===== src/rtl/ext_int_pkg.sv =====
// Shared types for the external interrupt controller:
// sense encodings, channel state and the priority encoder.
package ext_int_pkg;

   localparam logic [1:0] SENSE_RISE  = 2'b00;
   localparam logic [1:0] SENSE_FALL  = 2'b01;
   localparam logic [1:0] SENSE_CHG   = 2'b10;
   localparam logic [1:0] SENSE_LOW   = 2'b11;

   typedef enum logic {
      CH_IDLE,
      CH_LOCKOUT
   } ch_state_t;

   // Lowest set bit index of v, 0 when v is all zeros.
   function automatic logic [4:0] lowest_idx(input logic [31:0] v);
      logic [4:0] idx;
      idx = '0;
      for (int i = 31; i >= 0; i--) begin
         if (v[i]) idx = 5'(i);
      end
      return idx;
   endfunction

endpackage


===== src/rtl/ext_int_controller_if.sv =====
// Interrupt-side bus of the controller: pending flags,
// irq request/id, acknowledge and write-1-to-clear.
interface ext_int_controller_if #(
   parameter int NUM_CH = 4,
   parameter int IDW    = (NUM_CH > 1) ? $clog2(NUM_CH) : 1
);
   logic [NUM_CH-1:0] pending;
   logic [NUM_CH-1:0] pending_clr;
   logic              irq_valid;
   logic [IDW-1:0]    irq_id;
   logic              irq_ack;

   modport master (
      output pending, irq_valid, irq_id,
      input  pending_clr, irq_ack
   );

   modport slave (
      input  pending, irq_valid, irq_id,
      output pending_clr, irq_ack
   );
endinterface


===== src/rtl/ext_int_channel.sv =====
// One interrupt channel: pin synchronizer, edge/level
// detect and a debounce lockout FSM with its counter.
module ext_int_channel
   import ext_int_pkg::*;
#(
   parameter logic IDLE_LVL   = 1'b1,
   parameter int   DEBOUNCE_W = 16,
   parameter int   SYNC_STAGES = 2
) (
   input  logic                  clk,
   input  logic                  rst_n,
   input  logic                  i_pin,
   input  logic                  i_enable,
   input  logic [1:0]            i_sense,
   input  logic                  i_deb_en,
   input  logic [DEBOUNCE_W-1:0] i_deb_limit,
   output logic                  o_evt
);

   logic [SYNC_STAGES-1:0] r_sync;
   logic                   r_prev;
   ch_state_t              r_state;
   logic [DEBOUNCE_W-1:0]  r_cnt;

   ch_state_t             w_state_nxt;
   logic [DEBOUNCE_W-1:0] w_cnt_nxt;
   logic [DEBOUNCE_W-1:0] w_lim_m1;
   logic                  w_sync;
   logic                  w_edge;
   logic                  w_level;
   logic                  w_lock_ok;

   assign w_sync    = r_sync[SYNC_STAGES-1];
   assign w_lim_m1  = i_deb_limit - DEBOUNCE_W'(1);
   assign w_lock_ok = i_deb_en && (i_deb_limit != '0);
   assign w_level   = (i_sense == SENSE_LOW) && !w_sync;

   // Select the edge event for the configured sense mode.
   always_comb begin
      w_edge = 1'b0;
      unique case (i_sense)
         SENSE_RISE: w_edge = !r_prev && w_sync;
         SENSE_FALL: w_edge = r_prev && !w_sync;
         SENSE_CHG:  w_edge = r_prev ^ w_sync;
         SENSE_LOW:  w_edge = 1'b0;
      endcase
   end

   // Next-state, counter and event output of the lockout FSM.
   always_comb begin
      w_state_nxt = r_state;
      w_cnt_nxt   = r_cnt;
      o_evt       = 1'b0;
      if (!i_enable) begin
         w_state_nxt = CH_IDLE;
         w_cnt_nxt   = '0;
      end else begin
         unique case (r_state)
            CH_IDLE: begin
               o_evt = w_edge || w_level;
               if (w_edge && w_lock_ok) begin
                  w_state_nxt = CH_LOCKOUT;
                  w_cnt_nxt   = '0;
               end
            end
            CH_LOCKOUT: begin
               o_evt     = w_level;
               w_cnt_nxt = r_cnt + DEBOUNCE_W'(1);
               if (i_deb_limit == '0 || r_cnt == w_lim_m1) begin
                  w_state_nxt = CH_IDLE;
                  w_cnt_nxt   = '0;
               end
            end
         endcase
      end
   end

   // Synchronizer, previous level and FSM registers; prev
   // follows sync so lockout exit and re-enable see no stale edge.
   always_ff @(posedge clk) begin
      if (!rst_n) begin
         r_sync  <= {SYNC_STAGES{IDLE_LVL}};
         r_prev  <= IDLE_LVL;
         r_state <= CH_IDLE;
         r_cnt   <= '0;
      end else begin
         r_sync  <= {r_sync[SYNC_STAGES-2:0], i_pin};
         r_prev  <= w_sync;
         r_state <= w_state_nxt;
         r_cnt   <= w_cnt_nxt;
      end
   end

endmodule


===== src/rtl/ext_int_controller.sv =====
// External interrupt controller top: per-channel detectors,
// sticky pending flags with clear/ack and a priority encoder.
module ext_int_controller
   import ext_int_pkg::*;
#(
   parameter int                NUM_CH         = 4,
   parameter logic [NUM_CH-1:0] PIN_IDLE_STATE = '1,
   parameter int                DEBOUNCE_W     = 16,
   parameter int                SYNC_STAGES    = 2
) (
   input  logic                  clk,
   input  logic                  rst_n,
   input  logic [NUM_CH-1:0]     int_pin,
   input  logic [NUM_CH-1:0]     enable,
   input  logic [2*NUM_CH-1:0]   sense_ctrl,
   input  logic [NUM_CH-1:0]     debounce_en,
   input  logic [DEBOUNCE_W-1:0] debounce_limit,
   ext_int_controller_if.master  irq
);

   localparam int IDW = (NUM_CH > 1) ? $clog2(NUM_CH) : 1;

   logic [NUM_CH-1:0] r_pending;
   logic [NUM_CH-1:0] w_evt;
   logic [NUM_CH-1:0] w_ack_oh;
   logic [31:0]       w_pend32;
   logic [4:0]        w_idx;

   for (genvar g = 0; g < NUM_CH; g++) begin : g_ch
      ext_int_channel #(
         .IDLE_LVL    (PIN_IDLE_STATE[g]),
         .DEBOUNCE_W  (DEBOUNCE_W),
         .SYNC_STAGES (SYNC_STAGES)
      ) u_ch (
         .clk         (clk),
         .rst_n       (rst_n),
         .i_pin       (int_pin[g]),
         .i_enable    (enable[g]),
         .i_sense     (sense_ctrl[2*g+1:2*g]),
         .i_deb_en    (debounce_en[g]),
         .i_deb_limit (debounce_limit),
         .o_evt       (w_evt[g])
      );
   end

   // Lowest-index priority over the pending flags.
   always_comb begin
      w_pend32               = '0;
      w_pend32[NUM_CH-1:0]   = r_pending;
      w_idx                  = lowest_idx(w_pend32);
   end

   assign irq.pending   = r_pending;
   assign irq.irq_valid = |r_pending;
   assign irq.irq_id    = w_idx[IDW-1:0];

   // One-hot clear from an acknowledge of the granted channel.
   always_comb begin
      w_ack_oh = '0;
      if (irq.irq_ack && irq.irq_valid) begin
         w_ack_oh[irq.irq_id] = 1'b1;
      end
   end

   // Sticky pending: a new event beats a same-cycle clear,
   // disabled channels are held at zero.
   always_ff @(posedge clk) begin
      if (!rst_n) begin
         r_pending <= '0;
      end else begin
         r_pending <= ((r_pending & ~(irq.pending_clr | w_ack_oh))
                       | w_evt) & enable;
      end
   end

endmodule


===== src/flat_wrapper.sv =====
// flat-port wrapper written by rule: the top's interface ports become plain ports
module ext_int_controller_flat import ext_int_pkg::*;
#(
   parameter int                NUM_CH         = 4,
   parameter logic [NUM_CH-1:0] PIN_IDLE_STATE = '1,
   parameter int                DEBOUNCE_W     = 16,
   parameter int                SYNC_STAGES    = 2
)
  (clk, rst_n, int_pin, enable, sense_ctrl, debounce_en, debounce_limit, irq_pending, irq_irq_valid, irq_irq_id, irq_pending_clr, irq_irq_ack);
  ext_int_controller_if #(.NUM_CH(NUM_CH)) irq_i ();
  input  logic clk;
  input  logic rst_n;
  input  logic [NUM_CH-1:0] int_pin;
  input  logic [NUM_CH-1:0] enable;
  input  logic [2*NUM_CH-1:0] sense_ctrl;
  input  logic [NUM_CH-1:0] debounce_en;
  input  logic [DEBOUNCE_W-1:0] debounce_limit;
  output wire logic [$bits(irq_i.pending)-1:0] irq_pending;
  output wire logic [$bits(irq_i.irq_valid)-1:0] irq_irq_valid;
  output wire logic [$bits(irq_i.irq_id)-1:0] irq_irq_id;
  input wire logic [$bits(irq_i.pending_clr)-1:0] irq_pending_clr;
  input wire logic [$bits(irq_i.irq_ack)-1:0] irq_irq_ack;
  assign irq_pending = irq_i.pending;
  assign irq_irq_valid = irq_i.irq_valid;
  assign irq_irq_id = irq_i.irq_id;
  assign irq_i.pending_clr = irq_pending_clr;
  assign irq_i.irq_ack = irq_irq_ack;
  ext_int_controller #(.NUM_CH(NUM_CH), .PIN_IDLE_STATE(PIN_IDLE_STATE), .DEBOUNCE_W(DEBOUNCE_W), .SYNC_STAGES(SYNC_STAGES)) u_core (.clk(clk), .rst_n(rst_n), .int_pin(int_pin), .enable(enable), .sense_ctrl(sense_ctrl), .debounce_en(debounce_en), .debounce_limit(debounce_limit), .irq(irq_i));
endmodule

===== config.mk =====
export PLATFORM = asap7
export DESIGN_NAME = ext_int_controller_flat
export DESIGN_NICKNAME = d
export VERILOG_FILES = /design/src/rtl/ext_int_pkg.sv /design/src/rtl/ext_int_controller_if.sv /design/src/rtl/ext_int_channel.sv /design/src/rtl/ext_int_controller.sv /design/src/flat_wrapper.sv
export SDC_FILE = /design/constraint.sdc
export NUM_CORES = 1
export LEC_CHECK = 0
export ABC_AREA = 1
export BUFFER_PORTS_ARGS = -buffer_cell BUFx4_ASAP7_75t_R
export CAP_MARGIN = 20
export CORE_ASPECT_RATIO = 1.5
export CORE_MARGIN = 1.2
export CORE_UTILIZATION = 40
export CORNER = WC
export DETAILED_ROUTE_END_ITERATION = 8
export GPL_TIMING_DRIVEN = 0
export PLACE_DENSITY = 0.56
export REMOVE_ABC_BUFFERS = 1
export SLEW_MARGIN = 0
export SYNTH_ARGS = -nofsm -noshare
export SYNTH_HDL_FRONTEND = slang
export SYNTH_SLANG_ARGS = --single-unit

===== constraint.sdc =====
# times in ps, capacitances in fF
create_clock -name clk -period 1082 [get_ports clk]
set_input_delay 108.2 -clock clk [delete_from_list [all_inputs] [get_ports clk]]
set_output_delay 108.2 -clock clk [all_outputs]
set_load 2 [all_outputs]

# [Yosys cells after proc, flatten, opt, wreduce, memory -nomap -nowiden]
# Cells that the tools add are included.
[word_totals] out_inout_bits=7 latchBits=0 register_bits=84 memories=0 mem_bits_rw=0 in_bits=43 rom_bits=0
[classes] add_sub_neg=5 order_cmp=2 n_bitwise=13 n_mul=0 muxes=43 eq_ne=20 n_shift=0 n_reduce_logical=49 div=0
[ops] cell="2-to-1 mux 16 bit" count=8
[ops] cell="case mux 16 bit (2 select lines)" count=4
[ops] cell="adder 16 x 1 -> 16 bit (second input constant)" count=4
[ops] cell="== test 16 bit" count=4
[ops] cell="logical AND 1 bit" count=22
[ops] cell="== test 2 bit (second input constant)" count=8
[ops] cell="logical NOT 16 bit" count=1
[ops] cell="case mux 1 bit (2 select lines)" count=8
[ops] cell="case mux 1 bit (4 select lines)" count=4
[ops] cell="nonzero test 16 bit" count=1
[ops] cell="subtractor 16 x 1 -> 16 bit (second input constant)" count=1
[ops] cell="2-to-1 mux 1 bit" count=13
[ops] cell="bitwise AND 4 bit" count=2
[ops] cell="== test 2 x 1 -> 1 bit (second input constant)" count=4
[ops] cell="logical NOT 1 bit" count=8
[ops] cell="logical NOT 2 bit" count=4
[ops] cell="logical OR 1 bit" count=8
[ops] cell="2-to-1 mux 2 bit" count=4
[ops] cell="inequality test 2 bit (second input constant)" count=4
[ops] cell="OR 4 bit" count=2
[ops] cell="AND reduction 2 bit" count=4
[ops] cell="2-to-1 mux 4 bit" count=1
[ops] cell="inverter 1 bit" count=4
[ops] cell="inverter 4 bit" count=1
[ops] cell="other kinds (5)" count=8

# [Logic depth before layout (Yosys ltp)]
# Gate-level depths: netlist of run 1.
[depth] word_depth=14 depth_mapped=15

# [Cells and area by module]
# From an unflattened synthesis of run 1, not the netlist that was laid out.
[unflattened] hier_cells=1038 area_unflattened_um2=118.987
[by_module_without_submodules] module="ext_int_channel" area_each_um2=28.810 cells_each=251 n_inst=4
[by_module_without_submodules] module="ext_int_controller" area_each_um2=3.747 cells_each=34 n_inst=1

# [Worst setup path before layout of run 1]
# Ideal clock, no wire load.
[synth_path] path_kind="input to register" startpoint="input debounce_limit[8]" endpoint="register u_core.g_ch[2].u_ch.r_cnt[10]" t_required_ps=1052.0 slack_ps=467.5 arrival_ps=584.5 stages=14 n_path_buf=2 path_cell_list="BUFx2 > NOR2x1 > NAND2x1 > NOR2x1 > NAND2x1 > INVx1 > NOR2x2 > XNOR2x2 > NAND3x1 > NOR2x1 > AOI21x1 > INVx1 > BUFx6f > AOI21x1"
[synth_via] elab_chain_cells=5 elab_cells_between_ends=10
[synth_rtl] item="from (decl)" line="flat_wrapper.sv:17" text="input logic [DEBOUNCE_W-1:0] debounce_limit;"
[synth_rtl] item="subtractor 16 x 1 -> 16 bit" line="ext_int_channel.sv:34" text="assign w_lim_m1 = i_deb_limit - DEBOUNCE_W'(1);"
[synth_rtl] item="== test 16 bit" line="ext_int_channel.sv:69" text="if (i_deb_limit == '0 || r_cnt == w_lim_m1) begin"
[synth_rtl] item="logical OR 1 bit" line="ext_int_channel.sv:69"
[synth_rtl] item="2-to-1 mux 16 bit" line="ext_int_channel.sv:69"
[synth_rtl] item="case mux 16 bit (2 select lines)" line="ext_int_channel.sv:58" text="unique case (r_state)"
[synth_rtl] item="to (signal assigned)" line="ext_int_channel.sv:90" text="r_cnt <= w_cnt_nxt;"
[synth_rtl] item="to (decl)" line="ext_int_channel.sv:23" text="logic [DEBOUNCE_W-1:0] r_cnt;"
# Parallel ways exist; a longest one is shown, timed or not.
# A chain may end at the register's enable or synchronous reset.

# [Worst setup path after layout of run 1]
[layout_path] startpoint="input debounce_limit[0]" endpoint="register u_core.g_ch[2].u_ch.r_cnt[9]"
# Same word-level chain as after synthesis.

==> flow_summary.yaml, run 1 <==
status:
  status: "finished clean"
layout:
  multiInputGateArea_um2: 70.2
  layout-drive-gt1-share_pct: 21.5
  regArea_um2: 24.5
  nets: 949
  diodes: 0
  fillCellCount: 1358
  syn_to_final_growth_pct: 10.8
  fin_util_pct: 45.3
clock_tree:
  clock-root-buffer: "BUFx4"
  cts_hold_buffers: 0
  cts_tree: "done"
  cts_setup_buffers: 0
  ctsHtreeMaxLevel: 3
  numCtsBuffers: 9
  cts_resized: 0
  cts_sinks: 84
  cts.path.max_buffers: 2
  clock_latency_ps: 97
  cts.clk_slew.worst_paths_ps: 37
sta:
  layout_setup_ws_ps: 364
  rsz0062_at_grt: "false"
  worst_pin_slew_ps: 255
  whs_ps: 48.4
  drv_slew: 0
  post-route-period-util_pct: 66.3
  layout_min_cycle_time_ps: 718
  fin_tns_setup_ps: 0
  skew_ps: 7.71
  setup_viol: 0
  relSlewSlack_pct: 20.3
  final-hold-violation-count: 0
  timing.fmax_mhz: 1390
detailed_routing:
  drt_iter0_markers: 138
  wire_per_inst_um: 2.04
  drc: 0
  dr_wl_m4_um: 104
  via_count: 6723
  routed_wl_mm: 2.14
  drt-vias-per-instance: 6.39
  final_antenna_net_count: 0
  first_pass_iters: 4
  wl_m2_um: 839
  m3_length_mm: 1.16
worst_setup_path:
  r2r_start: "u_core.g_ch[2].u_ch.r_sync[1]$_SDFF_PN1_"
  cpPeakStageDelay_ps: 114
  worstSetupPathType: "in -> reg"
  r2r_cells: 10
  critical_path.cell_chain: "BUFx4 > NOR2x2 > NAND2x2 > NOR2x2 > NAND3x2 > AND3x1 > NOR2x1 > INVx2 > NAND2x1 > NAND2x1 > NAND3x1 > AOI21x1"
  reg2reg_setup_slack_ps: 516
  cp_max_fo: 23
  worstPathRequired_ps: 1152
  cpMaxStageDelayCell: "INVx2"
  r2r-end: "u_core.g_ch[2].u_ch.r_cnt[9]$_SDFFE_PN0P_"
  start_kind: "primary input"
  crit_path_start: "debounce_limit[0]"
  cp.arrival_ps: 788
  crit_path_end_kind: "flip-flop"
pwr:
  p_per_area_mw_per_mm2: 1440
  ir_drop_mv: 0.613
  power.leakage_uw: 1.29
logic_synthesis:
  async_flop_share_pct: 0
  syn_inst: 856
  yosys.cell_types.count: 35
  synth.avg_cell_area_um2: 0.119
  yosys.area.top_type: "DFFHQNx1"
  ys_seq_area_share_pct: 24.1
  syn_area_um2: 102
  ys_warn_count: 1
  synth_ff_type: "DFFHQNx1"
  ys_top_cells_by_area: "DFFHQNx1 24%, NAND2x1 15%, AOI21x1 12%"
  yosysTopAreaCellShare_pct: 24.1
  ys_ff_latch: 84
floorplanning:
  dieHeight_um: 21.9
  io_pins: 50
  die_area_um2: 338
  start_util_pct: 40.9
  row_count: 71
  core_region_area_um2: 248
  die_w_um: 15.4
global_route:
  grt_pass1_vias: 6385
  grt_overflow: 0
  grtUsageTotal_pct: 7.81
  grt_pass1_wl_mm: 3.32
  grt_start_max_net_pins: 24
placed_design:
  pre_cts_slack_ps: 266
  gp_congestion: 0.550
  numPortBuffers: 49
  dp.final_hpwl_mm: 1.73
worst_hold_path:
  whs_endpoint: "u_core.g_ch[0].u_ch.r_sync[1]$_SDFF_PN1_"
  whs_path_depth: 2
  hold_class: "in -> reg"
  hp-start: "rst_n"
flow_run:
  maxCapViolations: 0
[Yosys cell counts, types with 2 or more instances]
library cell,count
OAI22x1,2
NOR2x2,6
AND4x1,2
DFFHQNx1,84
INVx1,104
XOR2x2,58
AOI21x1,102
NAND3x1,33
OAI21x1,29
NAND2x2,4
OR2x2,5
XNOR2x2,4
AOI22x1,3
AND5x1,2
NAND2x1,171
BUFx3,3
AO21x1,10
OA211x2,2
OA21x2,8
AND2x2,31
OR3x1,17
BUFx2,10
AND3x1,30
NOR3x1,16
BUFx6f,6
AO221x1,4
NOR2x1,102
[worst max-delay path: cells and delay by family]
family	cells	cell delay, ps
AO/OA/AOI/OAI	1	23
buffers and inverters	2	162
AND/OR/NAND/NOR	9	480
[sequential cells by signal, summed over array words and instances (netlist names)]
name / count
u_core.g_ch.u_ch.r_state: 4
u_core.g_ch.u_ch.r_sync: 8
u_core.g_ch.u_ch.r_prev: 4
u_core.irq.pending: 4
u_core.g_ch.u_ch.r_cnt: 64
[cells in the final DEF, fill, tap and decap left out]
cell	synthesis	routed
BUFx10	0	3
AND2x6	1	1
AOI22x1	3	3
AOI21x1	102	102
AND4x1	2	2
OR4x1	1	1
AO32x1	1	1
AOI211x1	1	1
NAND3x2	1	1
BUFx2	10	1
XNOR2x2	4	4
NAND3x1	33	33
INVx3	1	1
OR3x1	17	17
AND2x2	31	31
BUFx4	0	58
AND3x1	30	30
BUFx24	0	2
AND5x1	2	2
INVx2	1	1
AO221x1	4	4
OA211x2	2	2
INVx1	104	104
OAI21x1	29	29
NOR2x2	6	6
NAND2x1	171	171
AO21x1	10	10
NOR2x1	102	102
XOR2x2	58	58
BUFx6f	6	10
OAI22x1	2	2
OR2x2	5	5
DFFHQNx1	84	84
NOR3x1	16	16
NAND2x2	4	4
OA21x2	8	8
[power breakdown]
| group | switching [uW] | leakage [uW] | internal (uW) |
|---|---|---|---|
| Sequential | 0.466 | 0.220 | 72.4 |
| Clock | 25.7 | 0.0483 | 35.9 |
| Combinational | 15.2 | 1.03 | 10.9 |
[cell type report]
class                      count  area share (%)
timing repair buffer          59            5.74
tap                          142            3.68
inverter                     106            4.16
clock buffer                  15            2.20
sequential                    84            21.8
multi-input combinational    646            62.4
[logic make-up after synthesis]
| group | synth area share (%) |
|---|---|
| xor+xnor | 9.79 |
| buf+inv | 6.71 |
| compound gates | 18.5 |
| flops | 24.1 |
| simple gates | 40.8 |
[how the worst max path moves through the flow]
stage	to	slack [ps]	cells after the start
4_1_cts	u_core.g_ch[2].u_ch.r_cnt[9]$_SDFFE_PN0P_	369	12
3_3_place_gp	u_core.g_ch[2].u_ch.r_cnt[8]$_SDFFE_PN0P_	263	12
5_1_grt	u_core.g_ch[2].u_ch.r_cnt[8]$_SDFFE_PN0P_	334	12
6_report	u_core.g_ch[2].u_ch.r_cnt[9]$_SDFFE_PN0P_	364	12
2_1_floorplan	u_core.g_ch[2].u_ch.r_cnt[14]$_SDFFE_PN0P_	442	11
3_5_place_dp	u_core.g_ch[2].u_ch.r_cnt[8]$_SDFFE_PN0P_	266	12
[layer usage]
| metal | vias to the layer above | global-route usage, % | share of wire, % |
|---|---|---|---|
| M1 | 2832 | - | - |
| M2 | 3684 | 16.1 | 39 |
| M3 | 182 | 17.7 | 54 |
| M4 | 25 | 1.89 | 4.9 |
| M5 | 0 | 1.84 | 1.8 |
| M6 | 0 | 0 | 0 |
| M7 | - | 0 | 0 |
[stage by stage]
stage | area (um^2) | power (uW) | instances
2_1_floorplan | 99.4 | 94.6 | 836
3_3_place_gp | 109 | 103 | 1027
3_5_place_dp | 109 | 103 | 1033
4_1_cts | 112 | 163 | 1048
5_1_grt | 112 | 166 | 1052
6_report | 112 | 162 | 1052
No activity file was read; power rests on OpenSTA's default activity.
==> run 2, diff against run 1 <==
--- a/config.mk
+++ b/config.mk
@@ -5,7 +5,7 @@
 export SDC_FILE = /design/constraint.sdc
 export NUM_CORES = 1
 export LEC_CHECK = 0
-export ABC_AREA = 1
+export ABC_AREA = 0
 export BUFFER_PORTS_ARGS = -buffer_cell BUFx4_ASAP7_75t_R
 export CAP_MARGIN = 20
 export CORE_ASPECT_RATIO = 1.5
@@ -14,7 +14,7 @@
 export CORNER = WC
 export DETAILED_ROUTE_END_ITERATION = 8
 export GPL_TIMING_DRIVEN = 0
-export PLACE_DENSITY = 0.56
+export PLACE_DENSITY = 0.58
 export REMOVE_ABC_BUFFERS = 1
 export SLEW_MARGIN = 0
 export SYNTH_ARGS = -nofsm -noshare
==> constraint.sdc (replaced) <==
# times in ps, capacitances in fF
create_clock -name clk -period 658 [get_ports clk]
set_input_delay 65.8 -clock clk [delete_from_list [all_inputs] [get_ports clk]]
set_output_delay 65.8 -clock clk [all_outputs]
set_load 2 [all_outputs]
==> run 2 against run 1 <==
Clock skew up 0.91 ps. Die area down 20%. Clock power up 20%. Final area down 23%. Critical path depth down 3. Worst hold slack worse by 41 ps. Core utilization up 0.45 points. Largest power group unchanged.
==> flow_summary.yaml, run 2 <==
status:
  status: "finished clean"
clock_tree:
  numCtsBuffers: 9
  cts_tree: "done"
  cts.clk_slew.worst_paths_ps: 46
  clock-root-buffer: "BUFx4"
  clock_latency_ps: 98
  cts_resized: 0
  cts_sinks: 84
  cts_hold_buffers: 4
  ctsHtreeMaxLevel: 3
  cts.path.max_buffers: 2
  cts_setup_buffers: 0
logic_synthesis:
  ys_warn_count: 1
  synth_ff_type: "DFFHQNx1"
  post-synth-top-count-cell: "DFFHQNx1"
  yosys.cell_types.count: 29
  ys_ff_latch: 84
  yosys.area.top_type: "DFFHQNx1"
  ys_seq_area_share_pct: 31.4
  ys_top_cells_by_area: "DFFHQNx1 31%, XNOR2x2 9.1%, XOR2x2 9.1%"
  async_flop_share_pct: 0
  synth.avg_cell_area_um2: 0.129
  syn_area_um2: 77.9
  yosysTopAreaCellShare_pct: 31.4
  syn_inst: 602
  synthTopCellsByCount: "84 x DFFHQNx1, 50 x NAND2x1, 48 x INVx1"
layout:
  fillCellCount: 955
  top_register: "u_core.g_ch.u_ch.r_cnt"
  mostFrequentLayoutCells: "84 x DFFHQNx1, 58 x BUFx4, 50 x NAND2x1"
  syn_to_final_growth_pct: 11.4
  largest_register_ffs: 64
  nets: 686
  final_cell_count_no_fill: 772
  diodes: 0
  fin_area_um2: 86.8
  final_common_cell: "DFFHQNx1"
  multiInputGateArea_um2: 49.4
  regArea_um2: 24.5
  layout-drive-gt1-share_pct: 36.1
  reg_top3: "u_core.g_ch.u_ch.r_cnt (64), u_core.g_ch.u_ch.r_sync (8)"
sta:
  timing.fmax_mhz: 1550
  final-hold-violation-count: 0
  setup_viol: 0
  drv_slew: 0
  layout_setup_ws_ps: 13.3
  worst_pin_slew_ps: 167
  layout_min_cycle_time_ps: 645
  post-route-period-util_pct: 98.0
  skew_ps: 8.62
  relSlewSlack_pct: 47.8
  rsz0062_at_grt: "false"
floorplanning:
  die_area_um2: 269
  dieHeight_um: 19.5
  io_pins: 50
  die_w_um: 13.8
  start_util_pct: 41.0
  row_count: 62
  core_region_area_um2: 190
global_route:
  grt_pass1_vias: 5206
  grt_start_max_net_pins: 20
  grt_overflow: 0
  grt_pass1_wl_mm: 2.62
  grtUsageTotal_pct: 7.55
worst_setup_path:
  worstSetupPathType: "in -> reg"
  r2r-end: "u_core.g_ch[3].u_ch.r_cnt[14]$_SDFFE_PN0P_"
  cpPeakStageDelay_ps: 114
  crit_path_start: "debounce_limit[1]"
  start_kind: "primary input"
  cp.arrival_ps: 735
  cp_max_fo: 15
  critical-path-top-delay-family: "simple AND/OR/NAND/NOR gates"
  cpMaxStageDelayCell: "OR4x1"
  critical_path.cell_chain: "BUFx4 > OR4x1 > OR3x1 > NOR2x1 > XNOR2x2 > OR4x1 > OR4x1 > AO21x1 > AND3x1"
  r2r_cells: 8
  crit_path_end_kind: "flip-flop"
  path_depth: 9
  r2r_start: "u_core.g_ch[3].u_ch.r_sync[1]$_SDFF_PN1_"
  crit_buf_inv: 1
  reg2reg_setup_slack_ps: 69
  worstPathRequired_ps: 748
  cp-endpoint: "u_core.g_ch[3].u_ch.r_cnt[14]$_SDFFE_PN0P_"
  crit_path_frequent_cell: "OR4x1"
detailed_routing:
  final_antenna_net_count: 0
  via_count: 5493
  drc: 0
  routed_wl_mm: 1.67
  drt-vias-per-instance: 7.12
  drt_iter0_markers: 118
  wire_per_inst_um: 2.16
  first_pass_iters: 4
placed_design:
  pre_cts_slack_ps: -78.7
  gp_congestion: 0.577
  dp.final_hpwl_mm: 1.33
  numPortBuffers: 49
  dpl_cell_area_um2: 84.6
  post-place-cells: 752
flow_run:
  maxCapViolations: 0
pwr:
  seqPwrFrac_pct: 52.8
  power.leakage_uw: 1.04
  power.switching_uw: 61.1
  p_comb_share_pct: 14.8
  ir_drop_mv: 1.01
  power_uw: 227
  sw_frac_of_total_pct: 26.9
  pwr-share-clk_pct: 32.5
  p_per_area_mw_per_mm2: 2620
  p_int_uw: 165
worst_hold_path:
  hold_class: "in -> reg"
## run 2: changes by cell type in the layout (fill, tap and decap cells not counted), moves of 23 or more
| cell | delta |
|---|---|
| INVx1 | -56 |
| AND4x1 | +34 |
| OR4x1 | +23 |
| NAND2x1 | -121 |
| NAND3x1 | -33 |
| AOI21x1 | -99 |
| XNOR2x2 | +40 |
| OR3x1 | +27 |
| NOR2x1 | -87 |
## run 2: cell families after synthesis
group	count (synthesis)	synth area share [%]
and+or+nand+nor	273	33.0
buffers and inverters	71	5.13
xor gates and xnor gates	88	18.1
DFF	84	31.4
AOI/OAI and AO/OA	86	12.3
## run 2: worst min path at each step
stage                                                   from                                        to  cells after the start
floorplan                                              rst_n     u_core.g_ch[0].u_ch.r_prev$_SDFF_PN1_                      1
finish                                                 rst_n  u_core.g_ch[0].u_ch.r_sync[1]$_SDFF_PN1_                      2
global placement    u_core.g_ch[1].u_ch.r_sync[0]$_SDFF_PN1_  u_core.g_ch[1].u_ch.r_sync[1]$_SDFF_PN1_                      1
CTS                                                    rst_n  u_core.g_ch[0].u_ch.r_sync[1]$_SDFF_PN1_                      2
global route                                           rst_n     u_core.g_ch[1].u_ch.r_prev$_SDFF_PN1_                      2
detailed placement  u_core.g_ch[2].u_ch.r_sync[0]$_SDFF_PN1_  u_core.g_ch[2].u_ch.r_sync[1]$_SDFF_PN1_                      1
## run 2: cell type report
| cell class | instances | area share [%] |
|---|---|---|
| clock buffers | 10 | 1.29 |
| clock inverters | 6 | 0.874 |
| inverters | 48 | 2.42 |
| multi-input cells | 447 | 56.9 |
| flip-flops and latches | 84 | 28.2 |
| well taps | 124 | 4.17 |
| repair buffers | 53 | 6.10 |
## run 2: layer usage
| metal | vias to the layer above | routed length (um) | GRT usage [%] |
|---|---|---|---|
| M1 | 2202 | - | - |
| M2 | 3044 | 645 | 15.5 |
| M3 | 206 | 878 | 16.4 |
| M4 | 41 | 103 | 2.46 |
| M5 | 0 | 43 | 2.12 |
| M6 | 0 | 0 | 0 |
| M7 | - | 0 | 0 |
## run 2: power groups by stage
stage | combinational (uW) | sequential, uW | clock [uW]
2_1_floorplan | 21.5 | 125 | 0
3_3_place_gp | 33.0 | 125 | 0
3_5_place_dp | 33.2 | 125 | 0
4_1_cts | 33.7 | 120 | 74.6
5_1_grt | 35.1 | 120 | 78.2
6_report | 33.6 | 120 | 73.8
## run 2: stage by stage
| step | utilization [%] | hold slack [ps] | setup TNS (ps) |
|---|---|---|---|
| 2_1_floorplan | - | 57.6 | 0 |
| 3_3_place_gp | 44.6 | 67.7 | -3205 |
| 3_5_place_dp | 44.6 | 68.0 | -3407 |
| 4_1_cts | 45.7 | 4.69 | 0 |
| 5_1_grt | 45.7 | 3.53 | 0 |
| 6_report | 45.7 | 7.28 | 0 |
==> run 3, diff against run 2 <==
--- a/config.mk
+++ b/config.mk
@@ -8,7 +8,6 @@
 export ABC_AREA = 0
 export BUFFER_PORTS_ARGS = -buffer_cell BUFx4_ASAP7_75t_R
 export CAP_MARGIN = 20
-export CORE_ASPECT_RATIO = 1.5
 export CORE_MARGIN = 1.2
 export CORE_UTILIZATION = 40
 export CORNER = WC
==> run 3 against run 2 <==
Clock skew down 1.6 ps. Final cell count shrank 3.0%. Worst hold slack better by 1.8 ps. Sequential share of layout area is 0.10 points higher. Clock power is 24% higher. Final area decreased by 0.35%. Register-to-register slack improved by 12 ps. Non-clock buffer count unchanged. Count of clock-buffer cells in the layout grew 4. Fmax increased by 0.81%. Largest cell class unchanged. Highest routed layer unchanged.
==> flow_summary.yaml, run 3 (synthesis results as in run 2) <==
status:
  status: "finished clean"
worst_setup_path:
  r2r_cells: 8
  cp-endpoint: "u_core.g_ch[3].u_ch.r_cnt[6]$_SDFFE_PN0P_"
  reg2reg_setup_slack_ps: 81
  cp.arrival_ps: 729
  critical-path-top-delay-family: "simple AND/OR/NAND/NOR gates"
  cpPeakStageDelay_ps: 117
  crit_path_frequent_cell: "OR4x1"
  r2r-end: "u_core.g_ch[3].u_ch.r_cnt[14]$_SDFFE_PN0P_"
  crit_buf_inv: 1
  critical_path.cell_chain: "BUFx4 > OR4x1 > OR3x1 > NOR2x1 > XNOR2x2 > OR4x1 > OR4x1 > AO21x1 > AND4x1"
  cp_max_fo: 15
  path_depth: 9
  crit_path_start: "debounce_limit[1]"
  cpMaxStageDelayCell: "OR4x1"
  crit_path_end_kind: "flip-flop"
  worstSetupPathType: "in -> reg"
  r2r_start: "u_core.g_ch[3].u_ch.r_sync[1]$_SDFF_PN1_"
  worstPathRequired_ps: 748
  start_kind: "primary input"
layout:
  fillCellCount: 955
  fin_util_pct: 45.3
  syn_to_final_growth_pct: 11.0
  largest_register_ffs: 64
  fin_area_um2: 86.5
  layout-drive-gt1-share_pct: 36.0
  reg_top3: "u_core.g_ch.u_ch.r_cnt (64), u_core.g_ch.u_ch.r_sync (8)"
  diodes: 0
  final_common_cell: "DFFHQNx1"
  mostFrequentLayoutCells: "84 x DFFHQNx1, 58 x BUFx4, 50 x NAND2x1"
  nets: 686
  final_cell_count_no_fill: 749
  top_register: "u_core.g_ch.u_ch.r_cnt"
sta:
  worst_pin_slew_ps: 168
  layout_min_cycle_time_ps: 640
  setup_viol: 0
  final-hold-violation-count: 0
  rsz0062_at_grt: "false"
  relSlewSlack_pct: 47.5
  timing.fmax_mhz: 1560
  post-route-period-util_pct: 97.2
  skew_ps: 7.05
  drv_slew: 0
clock_tree:
  ctsHtreeMaxLevel: 3
  cts.path.max_buffers: 2
  clock-root-buffer: "BUFx4"
  numCtsBuffers: 9
  cts_sinks: 84
  cts_resized: 0
  clock_latency_ps: 95
  cts_tree: "done"
  cts.clk_slew.worst_paths_ps: 41
placed_design:
  gp_congestion: 0.559
  dp.final_hpwl_mm: 1.27
  numPortBuffers: 49
  dpl_cell_area_um2: 84.0
  post-place-cells: 730
detailed_routing:
  wire_per_inst_um: 2.22
  routed_wl_mm: 1.66
  final_antenna_net_count: 0
  drt_iter0_markers: 91
  drt-vias-per-instance: 7.34
  via_count: 5496
  first_pass_iters: 4
  drc: 0
floorplanning:
  core_region_area_um2: 191
  die_w_um: 16.4
  io_pins: 50
  row_count: 51
  dieHeight_um: 16.4
  start_util_pct: 40.8
  die_area_um2: 267
pwr:
  ir_drop_mv: 0.945
  p_per_area_mw_per_mm2: 2830
  power.leakage_uw: 1.05
global_route:
  grtUsageTotal_pct: 7.76
  grt_pass1_wl_mm: 2.63
  grt_pass1_vias: 5334
  grt_overflow: 0
  grt_start_max_net_pins: 20
worst_hold_path:
  whs_path_depth: 2
  hold_class: "in -> reg"
flow_run:
  maxCapViolations: 0
-- run 3: worst reg2reg max path, stage delays in order, from the launching register on --
cell and delay [ps]:
DFFHQNx1 103, INVx1 22, OR3x1 51, AO21x1 41
OA21x2 53, OR4x1 88, OR5x1 102, XOR2x2 61
AND3x1 36
-- run 3: per-stage QoR --
step	total power [uW]	setup WS [ps]	setup TNS [ps]	hold slack (ps)
floorplan	147	41.0	0	57.6
global placement	158	-67.5	-2873	67.3
detailed placement	159	-72.5	-3148	68.3
CTS	247	30.0	0	5.43
global route	251	14.3	0	4.01
finish	245	18.4	0	9.05
-- run 3: cell type report --
| cell class | count | area [um^2] | share of cell area (%) |
|---|---|---|---|
| clock buffers | 14 | 2.14 | 2.48 |
| clock inverters | 1 | 0.0729 | 0.0843 |
| inverters | 48 | 2.10 | 2.43 |
| multi-input cells | 447 | 49.4 | 57.1 |
| flip-flops and latches | 84 | 24.5 | 28.3 |
| well taps | 102 | 2.97 | 3.44 |
| repair buffers | 53 | 5.29 | 6.12 |
-- run 3: worst min path at each step --
stage | startpoint | to | slack [ps]
final | rst_n | u_core.g_ch[2].u_ch.r_prev$_SDFF_PN1_ | 9
after global routing | rst_n | u_core.g_ch[0].u_ch.r_sync[1]$_SDFF_PN1_ | 4
after CTS | rst_n | u_core.g_ch[0].u_ch.r_sync[1]$_SDFF_PN1_ | 5
after detailed placement | u_core.g_ch[0].u_ch.r_sync[0]$_SDFF_PN1_ | u_core.g_ch[0].u_ch.r_sync[1]$_SDFF_PN1_ | 68
after global placement | u_core.g_ch[1].u_ch.r_sync[0]$_SDFF_PN1_ | u_core.g_ch[1].u_ch.r_sync[1]$_SDFF_PN1_ | 67
after floorplan | rst_n | u_core.g_ch[0].u_ch.r_prev$_SDFF_PN1_ | 58
-- run 3: power by group --
group / switching (uW) / total (uW) / internal, uW
logic: 15.1 / 33.8 / 17.9
registers: 0.816 / 120 / 119
clock network: 41.2 / 91.2 / 50.0
-- run 3: metal layers --
metal / wire length [um] / global-route usage, % / vias to the layer above
M3: 810 / 15.8 / 234
M4: 145 / 3.35 / 25
M1: - / - / 2201
M7: 0 / 0 / -
M5: 33 / 1.71 / 0
M6: 0 / 0 / 0
M2: 674 / 16.8 / 3036
-- run 3: timing repair --
action | 4_1_cts | 5_1_grt
setup buffers | 0 | 0
hold endpoints to repair | 4 | 0
hold buffers | 4 | 0
